This run uses the IHP SG13G2 PDK with a modified .lib file. The gates' delay, capacitance and power values were changed, so the results differ from those of the original IHP SG13G2. The other PDK files (.lef, .gds, wire RC) are unchanged.

$ cat config.mk
export PLATFORM = ihp-sg13g2
export DESIGN_NAME = camera_dvp_capture
export DESIGN_NICKNAME = d
export VERILOG_FILES = /design/src/rtl/camera_dvp_capture.sv
export SDC_FILE = /design/constraint.sdc
export NUM_CORES = 1
export LEC_CHECK = 0
export BUFFER_PORTS_ARGS = -buffer_cell sg13g2_buf_2
export CAP_MARGIN = 10
export CORE_UTILIZATION = 45
export CTS_CLUSTER_DIAMETER = 30
export DETAILED_ROUTE_END_ITERATION = 10
export LIB_FILES = /design/modified/sg13g2_stdcell_typ_1p20V_25C.lib
export PLACE_DENSITY_LB_ADDON = 0.05
export SLEW_MARGIN = 20
export SYNTH_ARGS = -nofsm -noshare
export SYNTH_HDL_FRONTEND = slang
export SYNTH_SLANG_ARGS = --single-unit
$ cat constraint.sdc
create_clock -name i_clk -period 3.5 [get_ports i_clk]
set_input_delay 0.525 -clock i_clk [delete_from_list [all_inputs] [get_ports i_clk]]
set_output_delay 0.525 -clock i_clk [all_outputs]
set_load 0.03 [all_outputs]
$ cat src/rtl/camera_dvp_capture.sv
// ---------------------------------------------------------------------------
// camera_dvp_capture
//
// Front-end for an OV-series DVP camera running on the camera PCLK.
// Pairs the 8-bit bus bytes of each line into RGB565 pixels, truncates them
// to RGB444 and writes them out as a vde/vsync/data stream for the
// frame-buffer BRAM writer. The first SKIP_FRAMES frames after reset are
// discarded while the sensor settles, and every captured frame is cropped to
// IMAGE_SIZE_H x IMAGE_SIZE_V.
//
// Optional build macro:
//   CAPTURE_TESTPATTERN_EN - replace the pixel data with 8 vertical colour
//                            bars selected by x[8:6]; timing, vde, crop and
//                            error logic are unchanged.
//
// Parameters:
//   IMAGE_SIZE_H  active pixels per output line (excess dropped)
//   IMAGE_SIZE_V  active lines per output frame (excess dropped)
//   SKIP_FRAMES   frames discarded after reset (0 = none)
//
// Ports:
//   i_clk           camera PCLK, rising edge
//   i_rst           asynchronous active-high reset
//   i_cam_vsync     camera VSYNC, high = vertical blank
//   i_cam_href      camera HREF, high = line bytes valid
//   i_cam_data[7:0] camera data byte
//   o_rgb565_vde    pixel valid (downstream write enable)
//   o_rgb565_vsync  low = frame boundary, high = active frame
//   o_rgb565_data   {R[4:1],G[5:2],B[4:1]}
//   o_frame_done    one-cycle pulse at end of each captured frame
//   o_frame_cnt     captured-frame counter, wraps
//   o_line_err      sticky: odd byte count, short line or short frame
//   o_dbg_state     current FSM state (0 skip, 1 wait, 2 active)
//
// Output stream: there is no back-pressure. o_rgb565_vde is a one-cycle
// valid that qualifies o_rgb565_data; the downstream writer must accept every
// cycle in which vde is high. vde is never high on two consecutive cycles and
// data holds its last value while vde is low.
// ---------------------------------------------------------------------------
module camera_dvp_capture #(
  parameter logic [15:0] IMAGE_SIZE_H = 16'd512,
  parameter logic [15:0] IMAGE_SIZE_V = 16'd384,
  parameter logic [7:0]  SKIP_FRAMES  = 8'd10
) (
  input  logic        i_clk,
  input  logic        i_rst,
  input  logic        i_cam_vsync,
  input  logic        i_cam_href,
  input  logic [7:0]  i_cam_data,
  output logic        o_rgb565_vde,
  output logic        o_rgb565_vsync,
  output logic [11:0] o_rgb565_data,
  output logic        o_frame_done,
  output logic [15:0] o_frame_cnt,
  output logic        o_line_err,
  output logic [1:0]  o_dbg_state
);

  typedef enum logic [1:0] {
    S_SKIP   = 2'd0,
    S_WAIT   = 2'd1,
    S_ACTIVE = 2'd2
  } state_t;

  localparam state_t RESET_STATE = (SKIP_FRAMES == 8'd0) ? S_WAIT : S_SKIP;

  // Input (IOB) stage and one-cycle history for edge detection
  logic        vsync_q, href_q;
  logic [7:0]  cam_data_q;
  logic        vsync_prev_q, href_prev_q;

  // Capture state
  state_t      state_q, state_d;
  logic [7:0]  skip_cnt_q, skip_cnt_d;
  logic        phase_q, phase_d;
  logic [7:0]  byte0_q, byte0_d;
  logic [11:0] x_q, x_d;
  logic [11:0] y_q, y_d;

  // Output registers
  logic        vde_q, vde_d;
  logic [11:0] data_q, data_d;
  logic        vs_out_q, vs_out_d;
  logic        frame_done_q, frame_done_d;
  logic [15:0] frame_cnt_q, frame_cnt_d;
  logic        line_err_q, line_err_d;

  logic        vs_rise, vs_fall, href_fall;
  logic [11:0] pix_data;

  assign vs_rise   =  vsync_q & ~vsync_prev_q;
  assign vs_fall   = ~vsync_q &  vsync_prev_q;
  assign href_fall = ~href_q  &  href_prev_q;

  // Pixel value for the byte pair completing this cycle: byte0_q holds the
  // phase-0 byte {R5,G[5:3]}, cam_data_q the phase-1 byte {G[2:0],B5}.
`ifdef CAPTURE_TESTPATTERN_EN
  always_comb begin
    pix_data = 12'h000;
    case (x_q[8:6])
      3'd0: pix_data = 12'hFFF;
      3'd1: pix_data = 12'hFF0;
      3'd2: pix_data = 12'h0FF;
      3'd3: pix_data = 12'h0F0;
      3'd4: pix_data = 12'hF0F;
      3'd5: pix_data = 12'hF00;
      3'd6: pix_data = 12'h00F;
      default: pix_data = 12'h000;
    endcase
  end
`else
  assign pix_data = {byte0_q[7:4], byte0_q[2:0], cam_data_q[7], cam_data_q[4:1]};
`endif

  always_ff @(posedge i_clk or posedge i_rst) begin
    if (i_rst) begin
      vsync_q      <= 1'b0;
      href_q       <= 1'b0;
      cam_data_q   <= 8'd0;
      vsync_prev_q <= 1'b0;
      href_prev_q  <= 1'b0;
      state_q      <= RESET_STATE;
      skip_cnt_q   <= 8'd0;
      phase_q      <= 1'b0;
      byte0_q      <= 8'd0;
      x_q          <= 12'd0;
      y_q          <= 12'd0;
      vde_q        <= 1'b0;
      data_q       <= 12'd0;
      vs_out_q     <= 1'b0;
      frame_done_q <= 1'b0;
      frame_cnt_q  <= 16'd0;
      line_err_q   <= 1'b0;
    end else begin
      vsync_q      <= i_cam_vsync;
      href_q       <= i_cam_href;
      cam_data_q   <= i_cam_data;
      vsync_prev_q <= vsync_q;
      href_prev_q  <= href_q;
      state_q      <= state_d;
      skip_cnt_q   <= skip_cnt_d;
      phase_q      <= phase_d;
      byte0_q      <= byte0_d;
      x_q          <= x_d;
      y_q          <= y_d;
      vde_q        <= vde_d;
      data_q       <= data_d;
      vs_out_q     <= vs_out_d;
      frame_done_q <= frame_done_d;
      frame_cnt_q  <= frame_cnt_d;
      line_err_q   <= line_err_d;
    end
  end

  always_comb begin
    state_d      = state_q;
    skip_cnt_d   = skip_cnt_q;
    phase_d      = phase_q;
    byte0_d      = byte0_q;
    x_d          = x_q;
    y_d          = y_q;
    vde_d        = 1'b0;
    data_d       = data_q;
    frame_done_d = 1'b0;
    frame_cnt_d  = frame_cnt_q;
    line_err_d   = line_err_q;
    // Downstream vsync follows the camera (inverted) once skipping is over.
    vs_out_d     = (state_q != S_SKIP) & ~vsync_q;

    case (state_q)
      S_SKIP: begin
        if (vs_rise) begin
          if (skip_cnt_q + 8'd1 == SKIP_FRAMES) begin
            state_d    = S_WAIT;
            skip_cnt_d = 8'd0;
          end else begin
            skip_cnt_d = skip_cnt_q + 8'd1;
          end
        end
      end

      S_WAIT: begin
        phase_d = 1'b0;
        x_d     = 12'd0;
        y_d     = 12'd0;
        if (vs_fall) state_d = S_ACTIVE;
      end

      S_ACTIVE: begin
        if (href_q) begin
          if (!phase_q) begin
            byte0_d = cam_data_q;
            phase_d = 1'b1;
          end else begin
            phase_d = 1'b0;
            if (({4'd0, x_q} < IMAGE_SIZE_H) && ({4'd0, y_q} < IMAGE_SIZE_V)) begin
              vde_d  = 1'b1;
              data_d = pix_data;
            end
            // x counts dropped pixels too, so crop is a plain compare.
            if (x_q != 12'hFFF) x_d = x_q + 12'd1;
          end
        end else begin
          phase_d = 1'b0;
          if (href_fall) begin
            // A pending phase-1 byte means an odd byte count: the partial
            // pixel is simply discarded.
            if (phase_q) line_err_d = 1'b1;
            if ({4'd0, x_q} < IMAGE_SIZE_H) line_err_d = 1'b1;
            x_d = 12'd0;
            if (y_q != 12'hFFF) y_d = y_q + 12'd1;
          end
        end

        // Frame end. A pixel completing in the same cycle was emitted above.
        // y_d already includes a line ending in this same cycle.
        if (vs_rise) begin
          state_d      = S_WAIT;
          frame_done_d = 1'b1;
          frame_cnt_d  = frame_cnt_q + 16'd1;
          if ({4'd0, y_d} < IMAGE_SIZE_V) line_err_d = 1'b1;
        end
      end

      default: state_d = RESET_STATE;
    endcase
  end

  assign o_rgb565_vde   = vde_q;
  assign o_rgb565_vsync = vs_out_q;
  assign o_rgb565_data  = data_q;
  assign o_frame_done   = frame_done_q;
  assign o_frame_cnt    = frame_cnt_q;
  assign o_line_err     = line_err_q;
  assign o_dbg_state    = state_q;

endmodule

$ cat ihp-sg13g2_excerpts/config.mk
# From ihp-sg13g2/config.mk (excerpt)
# A value set with ?= is a default, which the design's own settings replace.
export DONT_USE_CELLS += \
sg13g2_lgcp_1 \
sg13g2_sighold \
sg13g2_slgcp_1 \
sg13g2_dfrbp_2
export IO_PLACER_V ?= Metal2
export IO_PLACER_H ?= Metal3
export CORE_MARGIN ?= 17.5
export PLACE_DENSITY ?= 0.65
export MIN_ROUTING_LAYER    ?= Metal2
export MAX_ROUTING_LAYER    ?= Metal5
$ cat ihp-sg13g2_excerpts/tech.lef
# From ihp-sg13g2/lef/sg13g2_tech.lef (excerpt)
LAYER Metal2
  TYPE ROUTING ;
  DIRECTION VERTICAL ;
  PITCH 0.48 ;
  WIDTH 0.20 ;
END Metal2
LAYER Metal3
  TYPE ROUTING ;
  DIRECTION HORIZONTAL ;
  PITCH 0.42 ;
  WIDTH 0.20 ;
END Metal3
LAYER Metal4
  TYPE ROUTING ;
  DIRECTION VERTICAL ;
  PITCH 0.48 ;
  WIDTH 0.20 ;
END Metal4
LAYER Metal5
  TYPE ROUTING ;
  DIRECTION HORIZONTAL ;
  PITCH 0.42 ;
  WIDTH 0.20 ;
END Metal5
# From ihp-sg13g2/lef/sg13g2_stdcell.lef (excerpt)
SITE CoreSite
  CLASS CORE ;
  SIZE 0.48 BY 3.78 ;
END CoreSite
$ cat ihp-sg13g2_excerpts/setRC.tcl
# From ihp-sg13g2/setRC.tcl (excerpt)
# kohm/um and pF/um, for estimates until the routed wires are extracted.
set_layer_rc -layer Metal2 -resistance 2.53519E-03 -capacitance 1.69121E-04
set_layer_rc -layer Metal3 -resistance 1.54329E-03 -capacitance 1.82832E-04
set_layer_rc -layer Metal4 -resistance 6.31424E-04 -capacitance 1.66454E-04
set_layer_rc -layer Metal5 -resistance 6.84051E-04 -capacitance 8.57431E-05
set_wire_rc -signal -resistance 2.07259E-03 -capacitance 1.73072E-04
set_wire_rc -clock -resistance 2.48603E-03 -capacitance 1.44812E-04
$ cat ihp-sg13g2_excerpts/modified/cells.lib
/* modified .lib (not the original values) */
/* Excerpt of the modified library that the flow read. Cells: for some kinds of gate, the type with
   the most total area after synthesis of run 1. Some cells of the worst setup path after synthesis
   of run 1 are included. Delay tables are given for some arcs of that path, cut to the rows and
   columns near its slews and loads. Where several tables fit an arc's edges, the slowest sets its
   delay; tables that set no delay on this path are left out. The other tables are samples, cut to
   their first index points. Everything else is left out. */
/* /design/modified/sg13g2_stdcell_typ_1p20V_25C.lib (modified) */
library (sg13g2_stdcell_typ_1p20V_25C) {
  delay_model : table_lookup;
  capacitive_load_unit (1,pf);
  leakage_power_unit : "1pW";
  time_unit : "1ns";
  voltage_unit : "1V";
  nom_voltage : 1.2;
  power_lut_template (POWER_7x7ds1) {
    variable_1 : input_transition_time;
    variable_2 : total_output_net_capacitance;
  }
  lu_table_template (TIMING_DELAY_7x7ds1) {
    variable_1 : input_net_transition;
    variable_2 : total_output_net_capacitance;
  }
  power_lut_template (passive_POWER_7x1ds1) {
    variable_1 : input_transition_time;
  }
  cell (sg13g2_a21oi_1) {
    area : 9.072;
    cell_leakage_power : 116.767;
    pin (Y) {
      direction : "output";
      function : "!((A1*A2)+B1)";
      timing () {
        related_pin : "A1";
        timing_sense : negative_unate;
        timing_type : combinational;
        cell_rise (TIMING_DELAY_7x7ds1) {
          index_1 ("0.0186, 0.0966");
          index_2 ("0.001, 0.0234");
          values ( \
            "0.0253315, 0.0964996", \
            "0.0392298, 0.114027" \
          );
        }
      }
    }
    pin (A1) {
      direction : "input";
      capacitance : 0.0030742;
    }
    pin (A2) {
      direction : "input";
      capacitance : 0.00311048;
    }
    pin (B1) {
      direction : "input";
      capacitance : 0.00293586;
    }
  }
  cell (sg13g2_and2_1) {
    area : 9.072;
    cell_leakage_power : 88.0704;
    pin (X) {
      direction : "output";
      function : "(A*B)";
      timing () {
        related_pin : "A";
        timing_sense : positive_unate;
        timing_type : combinational;
        cell_rise (TIMING_DELAY_7x7ds1) {
          index_1 ("0.0186, 0.0966");
          index_2 ("0.001, 0.0234");
          values ( \
            "0.0404415, 0.0824", \
            "0.0600772, 0.102629" \
          );
        }
      }
    }
    pin (A) {
      direction : "input";
      capacitance : 0.0022883;
    }
    pin (B) {
      direction : "input";
      capacitance : 0.00228251;
    }
  }
  cell (sg13g2_buf_8) {
    area : 23.5872;
    cell_leakage_power : 450.249;
    pin (X) {
      direction : "output";
      function : "A";
      timing () {
        related_pin : "A";
        timing_sense : positive_unate;
        timing_type : combinational;
        cell_fall (TIMING_DELAY_7x7ds1) {
          index_1 ("0.0186, 0.0966, 0.174");
          index_2 ("0.001, 0.1872");
          values ( \
            "0.0605192, 0.123441", \
            "0.0961901, 0.160273", \
            "0.11994, 0.1861" \
          );
        }
      }
    }
    pin (A) {
      direction : "input";
      capacitance : 0.00753789;
    }
  }
  cell (sg13g2_dfrbpq_1) {
    area : 48.9888;
    cell_leakage_power : 484.99;
    pin (Q) {
      direction : "output";
      function : "IQ";
      timing () {
        related_pin : "CLK";
        timing_sense : non_unate;
        timing_type : rising_edge;
        cell_fall (TIMING_DELAY_7x7ds1) {
          index_1 ("0.0186, 0.0966, 0.174");
          index_2 ("0.0234, 0.039");
          values ( \
            "0.196571, 0.229107", \
            "0.232042, 0.264707", \
            "0.255781, 0.28841" \
          );
        }
      }
    }
    pin (CLK) {
      direction : "input";
      capacitance : 0.0025758;
      internal_power () {
        rise_power (passive_POWER_7x1ds1) {
          index_1 ("0.0186, 0.0966, 0.174");
          values ( \
            "0.00673855, 0.0065029, 0.00651901" \
          );
        }
      }
    }
    pin (D) {
      direction : "input";
      capacitance : 0.00132025;
    }
    pin (RESET_B) {
      direction : "input";
      capacitance : 0.00473059;
    }
    ff (IQ,IQN) {
      clear : "RESET_B'";
      clocked_on : "CLK";
      next_state : "D";
    }
  }
  cell (sg13g2_inv_1) {
    area : 5.4432;
    cell_leakage_power : 44.1022;
    pin (Y) {
      direction : "output";
      function : "!(A)";
      timing () {
        related_pin : "A";
        timing_sense : negative_unate;
        timing_type : combinational;
        cell_rise (TIMING_DELAY_7x7ds1) {
          index_1 ("0.0186, 0.0966, 0.174");
          index_2 ("0.001, 0.0234, 0.039");
          values ( \
            "0.0158348, 0.0653706, 0.0986655", \
            "0.0306717, 0.0980818, 0.132703", \
            "0.0380837, 0.123993, 0.162652" \
          );
        }
      }
    }
    pin (A) {
      direction : "input";
      capacitance : 0.00332624;
    }
  }
  cell (sg13g2_mux2_1) {
    area : 18.144;
    cell_leakage_power : 145.34;
    pin (X) {
      direction : "output";
      function : "(!S*A0)+(S*A1)";
      timing () {
        related_pin : "S";
        timing_sense : negative_unate;
        timing_type : combinational;
        when : "(A0 * !A1)";
        cell_rise (TIMING_DELAY_7x7ds1) {
          index_1 ("0.0186, 0.0966, 0.174");
          index_2 ("0.001, 0.0234");
          values ( \
            "0.0970721, 0.155235", \
            "0.125045, 0.183296", \
            "0.142441, 0.20067" \
          );
        }
      }
      internal_power () {
        related_pin : "S";
        rise_power (POWER_7x7ds1) {
          index_1 ("0.0186, 0.0966, 0.174");
          index_2 ("0.001, 0.0234");
          values ( \
            "0.00571837, 0.00595814", \
            "0.00566082, 0.00588844", \
            "0.00564116, 0.00582418" \
          );
        }
      }
    }
    pin (A0) {
      direction : "input";
      capacitance : 0.00286397;
    }
    pin (A1) {
      direction : "input";
      capacitance : 0.00297115;
    }
    pin (S) {
      direction : "input";
      capacitance : 0.00520182;
    }
  }
  cell (sg13g2_nand3_1) {
    area : 9.072;
    cell_leakage_power : 86.313;
    pin (Y) {
      direction : "output";
      function : "!(A*B*C)";
      timing () {
        related_pin : "A";
        timing_sense : negative_unate;
        timing_type : combinational;
        cell_fall (TIMING_DELAY_7x7ds1) {
          index_1 ("0.0186, 0.0966");
          index_2 ("0.001, 0.0234, 0.039");
          values ( \
            "0.0250399, 0.102739, 0.155784", \
            "0.0395697, 0.123736, 0.177084" \
          );
        }
      }
    }
    pin (A) {
      direction : "input";
      capacitance : 0.00227502;
    }
    pin (B) {
      direction : "input";
      capacitance : 0.0023775;
    }
    pin (C) {
      direction : "input";
      capacitance : 0.00235354;
    }
  }
  cell (sg13g2_nor2_1) {
    area : 7.2576;
    cell_leakage_power : 92.0451;
    pin (Y) {
      direction : "output";
      function : "!(A+B)";
    }
    pin (A) {
      direction : "input";
      capacitance : 0.00255417;
    }
    pin (B) {
      direction : "input";
      capacitance : 0.00245201;
    }
  }
  cell (sg13g2_nor2_2) {
    area : 10.8864;
    pin (Y) {
      direction : "output";
      function : "!(A+B)";
      timing () {
        related_pin : "A";
        timing_sense : negative_unate;
        timing_type : combinational;
        cell_rise (TIMING_DELAY_7x7ds1) {
          index_1 ("0.0186, 0.0966");
          index_2 ("0.001, 0.0234");
          values ( \
            "0.0256065, 0.069032", \
            "0.0407733, 0.0889837" \
          );
        }
      }
    }
    pin (A) {
      direction : "input";
      capacitance : 0.00487479;
    }
    pin (B) {
      direction : "input";
      capacitance : 0.00470763;
    }
  }
  cell (sg13g2_o21ai_1) {
    area : 9.072;
    cell_leakage_power : 119.042;
    pin (Y) {
      direction : "output";
      function : "!((A1+A2)*B1)";
      timing () {
        related_pin : "A1";
        timing_sense : negative_unate;
        timing_type : combinational;
        cell_rise (TIMING_DELAY_7x7ds1) {
          index_1 ("0.0186, 0.0966, 0.174");
          index_2 ("0.001, 0.0234, 0.039");
          values ( \
            "0.0581521, 0.194555, 0.287956", \
            "0.082953, 0.222748, 0.316395", \
            "0.0990791, 0.246876, 0.340865" \
          );
        }
      }
    }
    pin (A1) {
      direction : "input";
      capacitance : 0.00286582;
    }
    pin (A2) {
      direction : "input";
      capacitance : 0.00283951;
    }
    pin (B1) {
      direction : "input";
      capacitance : 0.00272819;
    }
  }
  cell (sg13g2_or2_1) {
    area : 9.072;
    cell_leakage_power : 86.1713;
    pin (X) {
      direction : "output";
      function : "(A+B)";
      timing () {
        related_pin : "A";
        timing_sense : positive_unate;
        timing_type : combinational;
        cell_rise (TIMING_DELAY_7x7ds1) {
          index_1 ("0.0186, 0.0966");
          index_2 ("0.001, 0.0234");
          values ( \
            "0.0400204, 0.0868621", \
            "0.0664066, 0.11362" \
          );
        }
      }
    }
    pin (A) {
      direction : "input";
      capacitance : 0.00237;
    }
    pin (B) {
      direction : "input";
      capacitance : 0.00220524;
    }
  }
  cell (sg13g2_xnor2_1) {
    area : 14.5152;
    cell_leakage_power : 126.599;
    pin (Y) {
      direction : "output";
      function : "!(A^B)";
      timing () {
        related_pin : "A";
        timing_sense : non_unate;
        timing_type : combinational;
        cell_rise (TIMING_DELAY_7x7ds1) {
          index_1 ("0.0186, 0.0966");
          index_2 ("0.001, 0.0234");
          values ( \
            "0.0500444, 0.171502", \
            "0.0753828, 0.201096" \
          );
        }
      }
      internal_power () {
        related_pin : "B";
        rise_power (POWER_7x7ds1) {
          index_1 ("0.0186, 0.0966");
          index_2 ("0.001, 0.0234");
          values ( \
            "0.00660237, 0.00657493", \
            "0.0063225, 0.00645335" \
          );
        }
      }
    }
    pin (A) {
      direction : "input";
      capacitance : 0.00455365;
    }
    pin (B) {
      direction : "input";
      capacitance : 0.00412153;
    }
  }
}
# results with the modified .lib
# Word-level counts from Yosys, hierarchy flattened
# Cells that the tools add are included.
# totals
output_inout_bits	34
regBits	87
in_bits	12
# op_classes
mux	31
n_lt_le_gt_ge	3
eq_ne	12
n_bitwise	8
addsub	4
reduce_logical	10
# op_table
operator	n
$mux 12	8
$pmux 12 s2	2
$add 12x1->12 const B	2
$lt 12x9->1 const B	2
$ne 12x12->1 const B	2
$add 16x1->16 const B	1
$mux 1	14
$lt 12x10->1 const B	1
$reduce_and 4->1	3
$ne 3x3->1 const B	3
$add 8x1->8 const B	1
$eq 8x4->1 const B	1
$mux 2	4
$mux 8	1
$ne 2x2->1 const B	4
$pmux 2 s3	1
$and 1x1->1	4
$not 1->1	4
$reduce_and 2->1	2
$reduce_bool 2->1	2
$reduce_and 3->1	1
$eq 2x1->1 const B	1
$eq 2x2->1 const B	1
$logic_not 2->1	1
other kinds (2)	2

# Logic depth before layout (Yosys ltp)
# Gate-level depths: netlist of run 1.
# logic_depth
word_depth	8
mapped_depth	7
ltp_nobuf	5

# Worst setup path before layout of run 1
# Ideal clock, no wire load.
# synth_path
kind	flip-flop to flip-flop
from	register state_q[0], in the netlist o_dbg_state[0]
to	register data_q[0], in the netlist o_rgb565_data[0]
t_arrival_ns	0.819
setup_slack_ns	2.570
n_path_buf	3
setup_ns	0.111
required_ns	3.389
stages_incl_launch_ff	8
cell_sequence	dfrbpq_1 > buf_8 > nand2b_2 > buf_8 > nor2_2 > nand3_1 > buf_8 > mux2_1
# synth_between
elab_chain_len	2
# synth_rtl
item	line	source
from (decl)	73	state_t state_q, state_d;
from (signal assigned)	140	state_q <= state_d;
$eq 2x2->1	170	case (state_q)
$reduce_and 4->1 (no line)	-	
to (signal assigned)	147	data_q <= data_d;
to (decl)	82	logic [11:0] data_q, data_d;
# Every way passes these cells.
# A chain may end at the register's enable or synchronous reset.

# The excerpt's cells in the synthesized netlist of run 1
# synth_cells_by_type
lib_cell	n	area_um2
dfrbpq_1	86	4213.0
mux2_1	24	435.5
xnor2_1	20	290.3
nand3_1	28	254.0
o21ai_1	21	190.5
a21oi_1	11	99.8
and2_1	11	99.8
buf_8	4	94.3
inv_1	17	92.5
nor2_1	12	87.1
or2_1	7	63.5
nor2_2	1	10.9
types not in the excerpt (19)	108	1164.6
all cells	350	7095.9

# Worst setup path after synthesis of run 1, arc by arc
# Ideal clock, no wire load.
# synth_path_start
kind	flip-flop to flip-flop
launch_clk_at_ns	0.0000
# synth_path_arcs
lib_cell	pins	edge_in_out	input_transition_ns	load_pF	arc_delay_ns
dfrbpq_1	CLK -> Q	rise -> fall	0.0000	0.0374	0.2173
buf_8	A -> X	fall -> fall	0.1131	0.0210	0.1082
nand2b_2	A_N -> Y	fall -> fall	0.0258	0.0074	0.0583
buf_8	A -> X	fall -> fall	0.0218	0.0274	0.0709
nor2_2	A -> Y	fall -> rise	0.0249	0.0155	0.0552
nand3_1	A -> Y	rise -> fall	0.0539	0.0177	0.0918
buf_8	A -> X	fall -> fall	0.0963	0.0515	0.1134
mux2_1	S -> X	fall -> rise	0.0354	0.0013	0.1039
# synth_capture
t_arrival_ns	0.8191
required_ns	3.3895
setup_slack_ns	2.5704

# results with the modified .lib
==> results by group, run 1 <==
Run status
  • Status: finished, violations left
  • Failing checks: max-fanout violations

Yosys
  • Post-synthesis register bit count: 86
  • Syn_area_per_cell: 20.3 µm²
  • Synth area leader: dfrbpq_1
  • Commonest cells in the netlist: dfrbpq_1, nand3_1, mux2_1
  • Count of cell types in the netlist: 31
  • Count leader, synth: dfrbpq_1
  • Top_reg_cell synth: dfrbpq_1
  • Yosys top cell area share: 59.4%
  • Post-Synthesis Cells: 350
  • Yosys synthesis warning count: 1
  • Main combinational cell family by area after synthesis: simple AND/OR/NAND/NOR gates
  • Sequential-to-total area share from yosys stat: 59.4%
  • Area of the mapped netlist: 7100 µm²
  • Area contributors post-synth: dfrbpq_1, mux2_1, xnor2_1
  • Post-synthesis compound-gate area fraction: 5.80%
  • Mux cell area share after synthesis: 6.14%
  • Simple-gate share of the synthesized area: 20.7%
  • Post-synthesis xor/xnor area fraction: 4.70%
  • Post-Syn Nets: 362

Critical path
  • Max FO, Critical Path: 8
  • Crit end category: async pin
  • CP Data Arrival Time: 1.47 ns
  • Most frequent CP cell: buf_1
  • Crit path cell chain: buf_2 > inv_1 > buf_1 > buf_1 > buf_1 > buf_1
  • CP Launch Type: input pin
  • CP top delay family: buffers and inverters
  • Crit-path max cell delay: 0.22 ns
  • Worst EP required: 3.64 ns
  • CP max stage cell: buf_1
  • Crit Path Category: in -> async
  • Buf+Inv Stages, Crit Path: 6

Power and ir drop
  • Tot Pwr: 1.82 mW
  • Maximum vdd drop: 3.93 mV
  • LEAKAGE: 544 nW
  • Pwr dens: 227 nW/µm²

GRT
  • Antenna violations before repair: 0
  • Largest net degree at the start of global routing: 17
  • Number of global-route vias before repair: 2952
  • Grt total ovfl: 0
  • First-pass GRT wire length: 18800 µm
  • GRT Total Usage: 6.36%

Final layout
  • Layout area overhead: 13.0%
  • Share of layout cells above drive strength 1: 17.7%
  • Net count, final: 440
  • Register area: 4210 µm²
  • Area occupied by multi-input gates: 2650 µm²
  • # fillers: 840
  • Antenna fix cells: 0
  • Final Instance Area: 8020 µm²

Floorplan
  • Core outline area: 15200 µm²
  • Std-Cell Rows: 32
  • Initial Utilization: 46.8%
  • Num tapcells: 0
  • Die height: 161 µm
  • Ports: 46
  • Die W: 161 µm
  • Die footprint: 25800 µm²

CTS
  • CTS Buf Count: 17
  • CTS Hold Bufs: 0
  • Worst-Skew Late Latency: 0.30 ns
  • CTS max path bufs: 2
  • Post CTS Setup Buffer Count: 0
  • H-tree depth: 4
  • Clk sink count: 86
  • Clock-pin slew on the worst setup and hold paths: 0.03 ns
  • Post-CTS Resized: 0
  • CTS tree: built
  • Root Driver: buf_4

Drt
  • Routed via count: 2758
  • 1st-pass router iterations: 4
  • DRT iter0 DRCs: 119
  • Routed WL: 11500 µm
  • Routed Antenna Nets: 0
  • Via-to-Cell Ratio: 6.33
  • WL/cell: 26.3 µm
  • DRC violations left: 0

Place
  • Hpwl dp: 8460 µm
  • GP Congestion: 0.444
  • Placed inst area: 7540 µm²
  • Port bufs: 45

Timing
  • Tightest hold margin: 0.249 ns
  • Skew final: 0.00395 ns
  • Slew Limit Fails: 0
  • Final worst-path cycle share: 38.1%
  • Setup repair after global routing missed its margin: false
  • Final Hold Viols: 0
  • Final number of setup-violating endpoints: 0
  • Slew Limit Headroom: 87.4%
  • Minimum clock period after layout: 1.33 ns
  • Setup Total Neg Slack: 0 ns
  • FMAX: 0.750 GHz
  • Worst Max-Slew Pin Slew: 0.316 ns
  • Max-fanout violation count: 1

Flow run
  • Max-cap violations: 0

Min path
  • Hold Path Class: reg -> reg
state kept, by name (all words and copies together), names as in the netlist:
name and count:
byte0_q 7, cam_data_q 8, href_prev_q 1, href_q 1
o_dbg_state 2, o_frame_cnt 16, o_frame_done 1, o_line_err 1
o_rgb565_data 12, o_rgb565_vde 1, o_rgb565_vsync 1, phase_q 1
skip_cnt_q 8, vsync_prev_q 1, vsync_q 1, x_q 12
y_q 12
area by class of cell:
cell class,instances,area share [%]
timing repair buffer,69,7.26
sequential,86,52.5
multi-input combinational,237,33.0
inverter,17,1.15
clock buffer,27,6.02
cells in the final DEF, fill, tap and decap left out, types with 3 or more instances in the layout:
| cell type | n |
|---|---|
| dfrbpq_1 | 86 |
| buf_2 | 55 |
| nand3_1 | 28 |
| mux2_1 | 24 |
| buf_1 | 24 |
| o21ai_1 | 21 |
| nand2_1 | 20 |
| xnor2_1 | 20 |
| inv_1 | 17 |
| nand4_1 | 16 |
| buf_8 | 16 |
| nor2_1 | 12 |
| a21oi_1 | 11 |
| and2_1 | 11 |
| nor3_1 | 9 |
| nand3b_1 | 8 |
| nand2b_1 | 7 |
| or2_1 | 7 |
| a22oi_1 | 6 |
| and4_1 | 6 |
| nor2b_1 | 5 |
| and3_1 | 5 |
| or3_1 | 4 |
| nor4_1 | 4 |
| nor4_2 | 3 |
| a221oi_1 | 3 |
| xor2_1 | 3 |
power breakdown:
group	switching, mW	internal, mW	total, mW
Combinational	0.202	0.106	0.307
Clock	0.235	0.294	0.530
Sequential	0.0640	0.916	0.980
metrics by stage:
stage | setup slack (ns) | cells | util, %
floorplan | 1.71 | 350 | -
global placement | 1.86 | 409 | 49.7
detailed placement | 1.83 | 409 | 49.7
CTS | 2.14 | 436 | 52.9
global route | 2.05 | 436 | 52.9
finish | 2.17 | 436 | 52.9
logic make-up after synthesis:
logic type | after synthesis
AND/OR/NAND/NOR | 148
buffers and inverters | 27
XOR/XNOR | 23
flip-flops | 86
multiplexers | 24
AO/OA/AOI/OAI | 42
worst paths after layout:
check                               startpoint               to  slack (ns)  cells past startpoint
max in group i_clk              o_dbg_state[0]   o_dbg_state[0]        2.19                      2
min in group asynchronous                i_rst   o_frame_cnt[6]        0.48                      2
worst min register to register         vsync_q     vsync_prev_q        0.25                      0
worst min-delay path                   vsync_q     vsync_prev_q        0.25                      0
worst max-delay path                     i_rst           x_q[1]        2.17                      6
worst max register to register  o_dbg_state[0]  o_frame_cnt[10]        2.36                      7
layer usage:
layer | wire length (µm) | track usage, % | vias to the layer above
Metal5 | 0 | 0 | -
Metal4 | 115 | 0 | 0
Metal3 | 5280 | 10.4 | 27
Metal2 | 6080 | 15.6 | 1251
Metal1 | - | - | 1480
Power figures use the tool's default switching activity.
==> run 2, diff against run 1 <==
==> constraint.sdc (replaced) <==
create_clock -name i_clk -period 1.32 [get_ports i_clk]
set_input_delay 0.198 -clock i_clk [delete_from_list [all_inputs] [get_ports i_clk]]
set_output_delay 0.198 -clock i_clk [all_outputs]
set_load 0.03 [all_outputs]
# results with the modified .lib
==> run 2 against run 1 <==
Effect of this change:
- the run still ends with max-fanout violations unresolved
- worst setup slack worse by 1.9 ns
- combinational power rose to 2.7 times the previous value
- power rose to 2.7 times the previous value
- cell area up 2.8%
- critical endpoint is now x_q[9]
==> results by group, run 2 (synthesis results as in run 1) <==
Run status
  • Status: finished, violations left
  • Failing checks: max-fanout violations

Drt
  • Via-to-Cell Ratio: 6.16 (-2.7%)
  • DRT iter0 DRCs: 113 (-5.0%)
  • Routed via count: 2789 (+1.1%)
  • Metal4 Routed Length: 112 µm (-2.6%)
  • 1st-pass router iterations: 4 (unchanged)
  • Routed Antenna Nets: 0 (unchanged)
  • DRC violations left: 0 (unchanged)
  • Metal3 Wirelength: 5070 µm (-3.9%)
  • WL/cell: 25.3 µm (-3.7%)
  • Routed WL: 11500 µm (about the same)
  • Metal2 Wirelength: 6300 µm (+3.6%)

CTS
  • CTS max path bufs: 2 (unchanged)
  • Root Driver: buf_4
  • CTS Buf Count: 17 (unchanged)
  • Clock-pin slew on the worst setup and hold paths: 0.03 ns (about the same)
  • Post-CTS Resized: 0 (unchanged)
  • CTS tree: built
  • H-tree depth: 4 (unchanged)
  • CTS Hold Bufs: 10 (+10)
  • Clk sink count: 86 (unchanged)
  • Post CTS Setup Buffer Count: 0 (unchanged)
  • Worst-Skew Late Latency: 0.29 ns (about the same)

Place
  • Place WS: 0.299 ns (-1.53 ns)
  • Port bufs: 45 (unchanged)
  • Hpwl dp: 8470 µm (about the same)
  • DP Cell Count: 416 (+1.7%)
  • GP Congestion: 0.454 (+2.3%)
  • Placed inst area: 7590 µm² (+0.77%)

Critical path
  • Max FO, Critical Path: 8 (unchanged)
  • CP Data Arrival Time: 1.21 ns (-0.26 ns)
  • CP max stage cell: dfrbpq_1
  • Worst EP required: 1.49 ns (-2.15 ns)
  • Buf+Inv Stages, Crit Path: 3 (-3)
  • Crit Path Category: reg -> reg
  • Most frequent CP cell: buf_1
  • CP top delay family: buffers and inverters
  • Crit-path max cell delay: 0.18 ns (-0.04 ns)
  • Crit path cell chain: buf_1 > nor2b_1 > buf_1 > buf_1 > nand4_1 > and4_1 > nor3_1
  • Crit end category: register
  • CP Launch Type: register

Power and ir drop
  • Maximum vdd drop: 22.6 mV (+480%)
  • LEAKAGE: 529 nW (-2.8%)
  • Pwr dens: 585 nW/µm² (+160%)

Floorplan
  • Die height: 161 µm (unchanged)
  • Die footprint: 25800 µm² (unchanged)
  • Core outline area: 15200 µm² (unchanged)
  • Die W: 161 µm (unchanged)
  • Ports: 46 (unchanged)
  • Initial Utilization: 46.8% (unchanged)
  • Std-Cell Rows: 32 (unchanged)
  • Num tapcells: 0 (unchanged)

Timing
  • FMAX: 0.963 GHz
  • Slew Limit Fails: 0 (unchanged)
  • Max-fanout violation count: 1 (unchanged)
  • Skew final: 0.00525 ns (+0.00130 ns)
  • Final number of setup-violating endpoints: 0 (unchanged)
  • Minimum clock period after layout: 1.04 ns
  • Setup Total Neg Slack: 0 ns (unchanged)
  • Final Hold Viols: 0 (unchanged)
  • Final worst-path cycle share: 78.7%
  • Slew Limit Headroom: 86.7% (-0.70 points)
  • Setup repair after global routing missed its margin: false
  • Final WS setup: 0.281 ns (-1.89 ns)
  • Worst Max-Slew Pin Slew: 0.333 ns (+0.0175 ns)

GRT
  • First-pass GRT wire length: 18700 µm (-0.77%)
  • Largest net degree at the start of global routing: 17 (unchanged)
  • Grt total ovfl: 0 (unchanged)
  • Antenna violations before repair: 0 (unchanged)
  • GRT Total Usage: 6.23% (-0.13 points)
  • Number of global-route vias before repair: 2924 (-0.95%)

Final layout
  • Layout area overhead: 16.1%
  • Final Instance Area: 8240 µm² (+2.8%)
  • Commonest non-fill, non-tap cell in the layout: dfrbpq_1
  • Max reg flops: 16 (unchanged)
  • Most frequent cells in the layout: dfrbpq_1, buf_2, nand3_1, buf_1, mux2_1
  • Share of layout cells above drive strength 1: 17.9% (+0.22 points)
  • Non-filler cells, final: 453 (+3.9%)
  • Post-layout util: 54.4% (+1.5 points)
  • Net count, final: 457 (+3.9%)
  • Antenna fix cells: 0 (unchanged)

Min path
  • Hold Path Class: in -> async

Flow run
  • Max-cap violations: 0 (unchanged)
run 2: routing by layer:
| metal | up-vias | track usage, % | part of all wire, % |
|---|---|---|---|
| Metal1 | 1510 | - | - |
| Metal2 | 1256 | 15.6 | 55 |
| Metal3 | 23 | 9.96 | 44 |
| Metal4 | 0 | 0 | 0.98 |
| Metal5 | - | 0 | 0 |
run 2: path summary, 6_finish.rpt:
path | from | endpoint | slack [ns] | depth (start not counted)
setup / recovery | o_dbg_state[1] | x_q[9] | 0.28 | 7
hold / removal | i_rst | o_frame_cnt[15] | 0.11 | 2
setup reg to reg | o_dbg_state[1] | x_q[9] | 0.28 | 7
hold reg to reg | vsync_q | vsync_prev_q | 0.25 | 0
max in group asynchronous | i_rst | x_q[2] | 0.78 | 4
min in group i_clk | vsync_q | vsync_prev_q | 0.25 | 0
run 2: through the flow:
step	power [mW]	hold slack, ns
2_1_floorplan	3.19	0.205
3_3_place_gp	3.44	0.246
3_5_place_dp	3.45	0.245
4_1_cts	4.88	0.0951
5_1_grt	5.10	0.0780
6_report	4.82	0.108
run 2: cell type report:
class	instances	area [µm²]
fill	839	6910
sequential	86	4210
multi-input combinational	237	2650
timing repair buffer	86	802
clock buffer	27	483
inverter	17	94.3
run 2: power by group:
part | switching (mW) | internal (mW)
clock network | 0.610 | 0.779
registers | 0.166 | 2.43
logic | 0.534 | 0.298
==> run 3, diff against run 2 <==
==> constraint.sdc (replaced) <==
create_clock -name i_clk -period 0.97 [get_ports i_clk]
set_input_delay 0.1455 -clock i_clk [delete_from_list [all_inputs] [get_ports i_clk]]
set_output_delay 0.1455 -clock i_clk [all_outputs]
set_load 0.03 [all_outputs]
# results with the modified .lib
==> run 3 against run 2 <==
Effect of this change:
- the flow still finishes with violations (max-fanout violations)
- global-route usage rose by 0.26 points
- routed wire length rose by 3.7%
- core utilization rose by 0.96 points
==> results by group, run 3 (synthesis results as in run 1) <==
Drt
  • Via-to-Cell Ratio: 6.22 (+1.0%)
  • WL/cell: 25.7 µm (+1.5%)
  • DRT iter0 DRCs: 99 (-12%)
  • Routed via count: 2880 (+3.3%)
  • Metal2 Wirelength: 6460 µm (+2.5%)
  • Routed WL: 11900 µm (+3.7%)
  • 1st-pass router iterations: 4 (unchanged)
  • Metal3 Wirelength: 5320 µm (+5.0%)
  • DRC violations left: 0 (unchanged)
  • Routed Antenna Nets: 0 (unchanged)
  • Metal4 Routed Length: 127 µm (+13%)

Timing
  • Final number of setup-violating endpoints: 0 (unchanged)
  • Final Hold Viols: 0 (unchanged)
  • Setup Total Neg Slack: 0 ns (unchanged)
  • Setup repair after global routing missed its margin: false
  • Final worst-path cycle share: 93.1% (+14 points)
  • Skew final: 0.00254 ns (-0.00271 ns)
  • Minimum clock period after layout: 0.903 ns (-0.136 ns)
  • FMAX: 1.11 GHz (+15%)
  • Slew Limit Headroom: 90.0% (+3.3 points)
  • Worst Max-Slew Pin Slew: 0.250 ns (-0.0831 ns)
  • Max-fanout violation count: 1 (unchanged)
  • Slew Limit Fails: 0 (unchanged)
  • Tightest hold margin: 0.0832 ns (-0.0245 ns)
  • Final WS setup: 0.0672 ns (-0.214 ns)

Min path
  • Hold Path Class: in -> async

Final layout
  • Share of layout cells above drive strength 1: 20.1% (+2.2 points)
  • Antenna fix cells: 0 (unchanged)
  • Commonest non-fill, non-tap cell in the layout: dfrbpq_1
  • Net count, final: 467 (+2.2%)
  • Max reg flops: 16 (unchanged)
  • Most frequent cells in the layout: dfrbpq_1, buf_2, nand3_1, buf_1, mux2_1
  • Non-filler cells, final: 463 (+2.2%)
  • Layout area overhead: 18.2%

Critical path
  • Worst EP required: 1.17 ns (-0.32 ns)
  • CP max stage cell: dfrbpq_1
  • CP top delay family: simple AND/OR/NAND/NOR gates
  • CP Launch Type: register
  • CP Data Arrival Time: 1.10 ns (-0.11 ns)
  • Max FO, Critical Path: 8 (unchanged)
  • Crit end category: register
  • Crit-path max cell delay: 0.22 ns (+0.04 ns)
  • Crit Path Category: reg -> reg
  • Crit path cell chain: buf_1 > or2_1 > nor4_1 > nand4_1 > xnor2_1
  • Buf+Inv Stages, Crit Path: 1 (-2)

Flow run
  • Max-cap violations: 0 (unchanged)

GRT
  • Number of global-route vias before repair: 3052 (+4.4%)
  • Grt total ovfl: 0 (unchanged)
  • Antenna violations before repair: 0 (unchanged)
  • First-pass GRT wire length: 19200 µm (+3.0%)
  • GRT Total Usage: 6.49% (+0.26 points)
  • Largest net degree at the start of global routing: 17 (unchanged)

Place
  • DP Cell Count: 422 (+1.4%)
  • Place WS: 0.0778 ns (-0.222 ns)
  • Hpwl dp: 8850 µm (+4.5%)
  • GP Congestion: 0.454 (about the same)
  • Port bufs: 45 (unchanged)

Floorplan
  • Std-Cell Rows: 32 (unchanged)
  • Die W: 161 µm (unchanged)
  • Num tapcells: 0 (unchanged)
  • Core outline area: 15200 µm² (unchanged)
  • Initial Utilization: 46.8% (unchanged)
  • Die height: 161 µm (unchanged)
  • Ports: 46 (unchanged)
  • Die footprint: 25800 µm² (unchanged)

CTS
  • Clock-pin slew on the worst setup and hold paths: 0.03 ns (about the same)
  • CTS tree: built
  • Clk sink count: 86 (unchanged)
  • H-tree depth: 4 (unchanged)
  • Worst-Skew Late Latency: 0.30 ns (about the same)
  • Root Driver: buf_4
  • CTS Buf Count: 17 (unchanged)
  • CTS max path bufs: 2 (unchanged)

Power and ir drop
  • Maximum vdd drop: 10.3 mV (-55%)
  • Tot Pwr: 6.63 mW (+38%)
  • Pwr dens: 791 nW/µm² (+35%)
  • LEAKAGE: 527 nW (-0.36%)

Run status
  • Failing checks: max-fanout violations
  • Status: finished, violations left
-- run 3: changes by cell type in the layout (fill, tap and decap cells not counted), sizes merged --
cell | before | now
buf | 103 | 113
-- run 3: where the power goes --
part | internal (mW) | switching (mW) | total (mW)
clock | 1.06 | 0.861 | 1.92
combinational | 0.429 | 0.750 | 1.18
sequential | 3.31 | 0.222 | 3.53
-- run 3: final timing paths --
path / startpoint / endpoint / slack [ns] / cells past startpoint
min reg2reg: vsync_q / vsync_prev_q / 0.24 / 0
min in group i_clk: vsync_q / vsync_prev_q / 0.24 / 0
min: i_rst / o_frame_cnt[1] / 0.08 / 2
max: o_dbg_state[1] / skip_cnt_q[7] / 0.07 / 5
max reg2reg: o_dbg_state[1] / skip_cnt_q[7] / 0.07 / 5
max in group asynchronous: i_rst / x_q[4] / 0.57 / 4
-- run 3: metal layers --
layer   global-route usage (%)  part of all wire [%]  up-vias
Metal4                       0                   1.1        0
Metal1                       -                     -     1536
Metal5                       0                     0        -
Metal2                    15.9                    54     1317
Metal3                    10.6                    45       27
-- run 3: cell type report --
type                       count  area, µm²
timing repair buffer          96        933
sequential                    86       4210
fill                         805       6770
multi-input combinational    237       2660
inverter                      17       94.3
clock buffer                  27        483
-- run 3: repair_timing --
item	in CTS	in global routing
gates resized for setup	0	2
hold endpoints to repair	10	0
setup buffers	0	4
hold buffers	10	0
setup endpoints to repair	0	7
-- run 3: through the flow --
| step | cell area [µm²] | utilization [%] |
|---|---|---|
| 2_1_floorplan | 7100 | - |
| 3_3_place_gp | 7690 | 50.8 |
| 3_5_place_dp | 7690 | 50.8 |
| 4_1_cts | 8340 | 55.0 |
| 5_1_grt | 8380 | 55.3 |
| 6_report | 8380 | 55.3 |
